===== src/rtl/imem_boot_sequencer_pkg.sv =====
// rtl/imem_boot_sequencer_pkg.sv - shared boot sequencer states, stride and hold default
package imem_boot_sequencer_pkg;

    typedef enum logic [1:0] {
        ST_IDLE = 2'd0,
        ST_LOAD = 2'd1,
        ST_HOLD = 2'd2,
        ST_RUN  = 2'd3
    } boot_state_e;

    localparam int unsigned BYTE_STRIDE         = 4;
    localparam int unsigned HOLD_CYCLES_DEFAULT = 4;

    function automatic logic [31:0] word_to_byte_addr(input logic [7:0] idx);
        return 32'(idx) * BYTE_STRIDE;
    endfunction

endpackage


===== src/rtl/imem_boot_sequencer_hold_timer.sv =====
// rtl/imem_boot_sequencer_hold_timer.sv - countdown that times the CPU reset hold
module boot_hold_timer
    import imem_boot_sequencer_pkg::*;
#(
    parameter int unsigned CYCLES = HOLD_CYCLES_DEFAULT
) (
    input  logic clk,
    input  logic rst,
    input  logic load,
    input  logic cnt_en,
    output logic expired
);

    logic [3:0] cnt;

    always_ff @(posedge clk or negedge rst) begin
        if (!rst) begin
            cnt <= 4'd0;
        end else if (load) begin
            cnt <= 4'(CYCLES);
        end else if (cnt_en && cnt != 4'd0) begin
            cnt <= cnt - 4'd1;
        end
    end

    // Flags the final hold cycle so the FSM leaves HOLD on this edge.
    assign expired = (cnt == 4'd1);

endmodule


===== src/rtl/imem_boot_sequencer.sv =====
// rtl/imem_boot_sequencer.sv - streams a program into CPU instruction memory, then releases reset
module imem_boot_sequencer
    import imem_boot_sequencer_pkg::*;
#(
    parameter int unsigned MEM_WORDS   = 64,
    parameter int unsigned HOLD_CYCLES = HOLD_CYCLES_DEFAULT
) (
    input  logic        clk,
    input  logic        rst,
    input  logic        start,
    input  logic        load_valid,
    input  logic [31:0] load_data,
    input  logic        load_last,
    output logic        load_ready,
    output logic        initialize,
    output logic [31:0] instruction_initialize_data,
    output logic [31:0] instruction_initialize_address,
    output logic        cpu_rst,
    output logic        done,
    output logic        error,
    output logic [7:0]  word_count
);

    boot_state_e state;
    logic        accept;
    logic        last_slot;
    logic        finish;
    logic        hold_expired;

    assign accept    = (state == ST_LOAD) && load_valid && load_ready;
    assign last_slot = (word_count == 8'(MEM_WORDS - 1));
    assign finish    = accept && (load_last || last_slot);

    boot_hold_timer #(
        .CYCLES (HOLD_CYCLES)
    ) u_hold_timer (
        .clk     (clk),
        .rst     (rst),
        .load    (finish),
        .cnt_en  (state == ST_HOLD),
        .expired (hold_expired)
    );

    always_ff @(posedge clk or negedge rst) begin
        if (!rst) begin
            state                          <= ST_IDLE;
            load_ready                     <= 1'b0;
            initialize                     <= 1'b1;
            cpu_rst                        <= 1'b1;
            done                           <= 1'b0;
            error                          <= 1'b0;
            word_count                     <= 8'd0;
            instruction_initialize_data    <= 32'd0;
            instruction_initialize_address <= 32'd0;
        end else begin
            case (state)
                ST_IDLE: begin
                    if (start) begin
                        state                          <= ST_LOAD;
                        load_ready                     <= 1'b1;
                        word_count                     <= 8'd0;
                        instruction_initialize_address <= 32'd0;
                    end
                end
                ST_LOAD: begin
                    if (accept) begin
                        instruction_initialize_data    <= load_data;
                        instruction_initialize_address <= word_to_byte_addr(word_count);
                        if (word_count != 8'(MEM_WORDS))
                            word_count <= word_count + 8'd1;
                        if (finish) begin
                            state      <= ST_HOLD;
                            load_ready <= 1'b0;
                            // Filling the last slot without a last marker means the program overflowed.
                            if (!load_last)
                                error <= 1'b1;
                        end
                    end
                end
                ST_HOLD: begin
                    if (hold_expired) begin
                        state      <= ST_RUN;
                        initialize <= 1'b0;
                        cpu_rst    <= 1'b0;
                        done       <= 1'b1;
                    end
                end
                ST_RUN: begin
                    if (start) begin
                        state                          <= ST_LOAD;
                        load_ready                     <= 1'b1;
                        initialize                     <= 1'b1;
                        cpu_rst                        <= 1'b1;
                        done                           <= 1'b0;
                        error                          <= 1'b0;
                        word_count                     <= 8'd0;
                        instruction_initialize_address <= 32'd0;
                    end
                end
                default: state <= ST_IDLE;
            endcase
        end
    end

endmodule

===== config.mk =====
export PLATFORM = asap7
export DESIGN_NAME = imem_boot_sequencer
export DESIGN_NICKNAME = d
export VERILOG_FILES = /design/src/rtl/imem_boot_sequencer_pkg.sv /design/src/rtl/imem_boot_sequencer_hold_timer.sv /design/src/rtl/imem_boot_sequencer.sv
export SDC_FILE = /design/constraint.sdc
export NUM_CORES = 1
export LEC_CHECK = 0
export BUFFER_PORTS_ARGS = -buffer_cell BUFx2_ASAP7_75t_R
export CAP_MARGIN = 20
export CORE_MARGIN = 3
export CORE_UTILIZATION = 45
export CORNER = BC
export CTS_BUF_LIST = BUFx16f_ASAP7_75t_R
export CTS_CLUSTER_SIZE = 25
export DETAILED_ROUTE_END_ITERATION = 16
export GPL_TIMING_DRIVEN = 0
export PLACE_DENSITY_LB_ADDON = 0.3
export SYNTH_ARGS = -nofsm -noshare
export SYNTH_HDL_FRONTEND = slang
export SYNTH_SLANG_ARGS = --single-unit

===== constraint.sdc =====
# times in ps, capacitances in fF
create_clock -name clk -period 230 [get_ports clk]
set_clock_uncertainty 15 [all_clocks]
set_input_delay 23 -clock clk [delete_from_list [all_inputs] [get_ports clk]]
set_output_delay 23 -clock clk [all_outputs]
set_load 10 [all_outputs]

==> summary.txt <==
Routing
  – First-pass DRT Iterations: 4
  – Detailed-route via count: ~3500
  – Final WL: ~1.2 mm
  – DR WL/cell: approximately 1.9 um
  – Drt via density: about 5.7
  – Drc violations: 0
  – First-iteration detailed-routing DRC count: 62
  – Antenna viol nets, final: 0

Critical path
  – CP max-delay cell: DFFASRHQNx1
  – Crit-path leading delay family: simple AND/OR/NAND/NOR gates
  – Worst Setup Start Kind: register
  – RR Endpoint: state[1]$_DFFE_PN0P_
  – R2R depth: 5
  – Worst reg2reg startpoint: word_count[3]$_DFFE_PN0P_
  – CP Capture Type: register
  – CP required: roughly 240 ps
  – Setup CP Type: reg -> reg
  – Register-to-register setup slack: around 6.6 ps
  – Critical path fanouts, max: 5
  – Cell repeated most along the worst path: OA21x2
  – Peak per-stage delay on the critical path: about 54 ps
  – Buf+Inv Stages, Crit Path: 0
  – CP arrival: 229 ps
  – CP cell instances: OR5x1 > NOR2x1 > AND3x1 > OA21x2 > OA21x2

Synthesis
  – Yosys warns: 1
  – Ys flop type: DFFASRHQNx1
  – Sequential area share after synthesis: a little over half
  – Synthesized area: 41.0 um2
  – Synth top area share: about 54%
  – Post-synthesis async set-or-reset flop share: between 90% and 100%
  – Syn_area_per_cell: approximately 0.14 um2
  – Top post-synthesis cells by count: INVx1, DFFASRHQNx1, AO21x1, AND2x2, BUFx2
  – Synth area leaders: DFFASRHQNx1, AO21x1, AND2x2
  – Flops & latches, synth: 58
  – Post-Syn Instances: 298
  – Unique masters post-synth: 28
  – Top-count cell post-synth: INVx1
  – Area leader, netlist: DFFASRHQNx1

Global route
  – Vias in the first global route: 3324
  – Global-route wire length before repair: ~1.8 mm
  – Largest net degree at the start of global routing: a little under 60
  – GRT Residual Overflow: 0
  – Gr usage total: 5.88%

STA
  – Fmax: 4.48 GHz
  – Relative slew slack: approximately two fifths
  – Post-layout min period: roughly 220 ps
  – Final setup fails: 0
  – Setup TNS: 0 ps
  – Fin crit share: a little over nine tenths
  – RSZ-0062 raised after global routing: no
  – Least-Margin Pin Slew: roughly 190 ps
  – Hold Fails Final Rpt: 0
  – Fin. max-slew vios: 0

Pwr
  – P_int: between 1 and 1.5 mW
  – Leakage Power: ~30 nW
  – Sw Ratio: between 40% and 50%
  – Clk pwr share: a little under a quarter
  – Design Power: 2.39 mW
  – Worst vdd ir: ~15 mV
  – Sw power: around 1.1 mW
  – Register share of total power: between 20% and 30%
  – Pwr Density: a little under 40000 nW/um2
  – Comb pwr share: 52.9%

Clock tree
  – Worst skew pair latency: 36 ps
  – Clk slew on worst S/H paths: about 7.7 ps
  – Num CTS Buffers: 9
  – Clock Sinks: 58
  – CTS tree: done
  – Clock Tree Root: BUFx16f
  – Max clock buf depth: 2
  – H-tree depth: 3

Job
  – Max-cap violations: 0

Placement
  – Post-DP HPWL: 893 um
  – Port bufs: between 80 and 90
  – GP Congestion: ~0.5

Die
  – Number of core rows: 34
  – Die Area: about 240 um2
  – Core box area: ~87 um2
  – Die Wd: 15.5 um
  – I/O pins: about 110
  – Initial core utilization: between 40 and 50%
  – Die H: between 15 and 20 um

Min path
  – WHS Endpoint: u_hold_timer.cnt[1]$_DFFE_PN0P_
  – Hold_sp: load_last
  – Hold depth: 4
  – Worst hold-check path type: in -> reg

Layout
  – Diodes inserted: 0
  – Fillcell total: 487
  – Share of layout cells above drive strength 1: a little under half
  – # nets final: between 500 and 600
  – Area grow syn2layout: 49.0%
  – Fin util: about 70%

Outcome
  – Status: complete, no violations
==> flip-flops by register name, summed over array words and instances, names as in the netlist <==
register                        flops
cpu_rst                             1
done                                1
error                               1
instruction_initialize_address      8
instruction_initialize_data        32
load_ready                          1
state                               2
u_hold_timer.cnt                    4
word_count                          8
==> final cells by class <==
cell class	instances	area, um2	share of cell area, %
inverters	61	2.67	4.37
clock inverters	6	0.335	0.549
tie cells	82	3.59	5.87
well taps	68	1.98	3.24
multi-input cells	141	13.5	22.1
repair buffers	156	11.4	18.6
plain buffers	36	2.78	4.56
clock buffers	9	2.89	4.72
flip-flops and latches	58	22.0	36.0
==> worst max-delay path by stage <==
stage	start	end	slack, ps	depth (start not counted)
2_1_floorplan	word_count[6]$_DFFE_PN0P_	word_count[6]$_DFFE_PN0P_	18	5
4_1_cts	state[0]$_DFFE_PN0P_	instruction_initialize_address[9]$_DFFE_PN0P_	5	6
3_3_place_gp	state[0]$_DFFE_PN0P_	instruction_initialize_address[4]$_DFFE_PN0P_	9	6
5_1_grt	word_count[3]$_DFFE_PN0P_	state[1]$_DFFE_PN0P_	4	5
6_report	word_count[3]$_DFFE_PN0P_	state[1]$_DFFE_PN0P_	7	5
3_5_place_dp	state[0]$_DFFE_PN0P_	instruction_initialize_address[3]$_DFFE_PN0P_	8	6
==> through the flow <==
step | setup slack [ps] | hold slack, ps | instances | cell area (um2)
2_1_floorplan | 18.1 | -17.8 | 378 | 44.5
3_3_place_gp | 9.29 | 22.9 | 535 | 53.0
3_5_place_dp | 8.25 | 22.9 | 535 | 53.0
4_1_cts | 5.45 | 3.51 | 616 | 61.0
5_1_grt | 4.18 | 5.66 | 617 | 61.1
6_report | 6.57 | 5.39 | 617 | 61.1
==> power groups by stage <==
stage	Clock, mW	Sequential [mW]	Combinational [mW]
finish	0.540	0.586	1.26
global route	0.556	0.593	1.31
CTS	0.543	0.588	1.27
detailed placement	0	0.592	1.24
global placement	0	0.590	1.23
floorplan	0	0.585	1.01
==> metal layers <==
metal	GRT usage [%]	wire [um]	part of all wire, %	vias up
M1	-	-	-	1332
M2	11.0	378	32	1833
M3	11.4	550	46	260
M4	3.29	152	13	85
M5	3.22	103	8.7	0
M6	0	0	0	0
M7	0	0	0	-
==> what timing repair did <==
item                                    in CTS  in global routing
resized for setup                            0                  0
hold buffers                                66                  0
endpoints found under the setup margin       0                  9
setup buffers                                0                  1
hold endpoints to repair                    34                  0
==> cells by family after synthesis <==
kind of cell    synth area share [%]
compound gates                  17.6
other cells                    0.213
flops                           53.6
buf+inv                         13.3
simple gates                    15.3
==> worst min-delay path: stages <==
cell and delay (ps):
BUFx2 10, BUFx2 14, OAI21x1 7, OA21x2 12
==> layout by cell type (no fill, tap or decap), types with 9 or more instances in the layout <==
cell,n
BUFx2,188
AO21x1,42
TIEHIx1,58
BUFx16f,9
DFFASRHQNx1,58
INVx1,63
TIELOx1,24
AND3x1,11
AND2x2,36
Power figures use the tool's default switching activity.
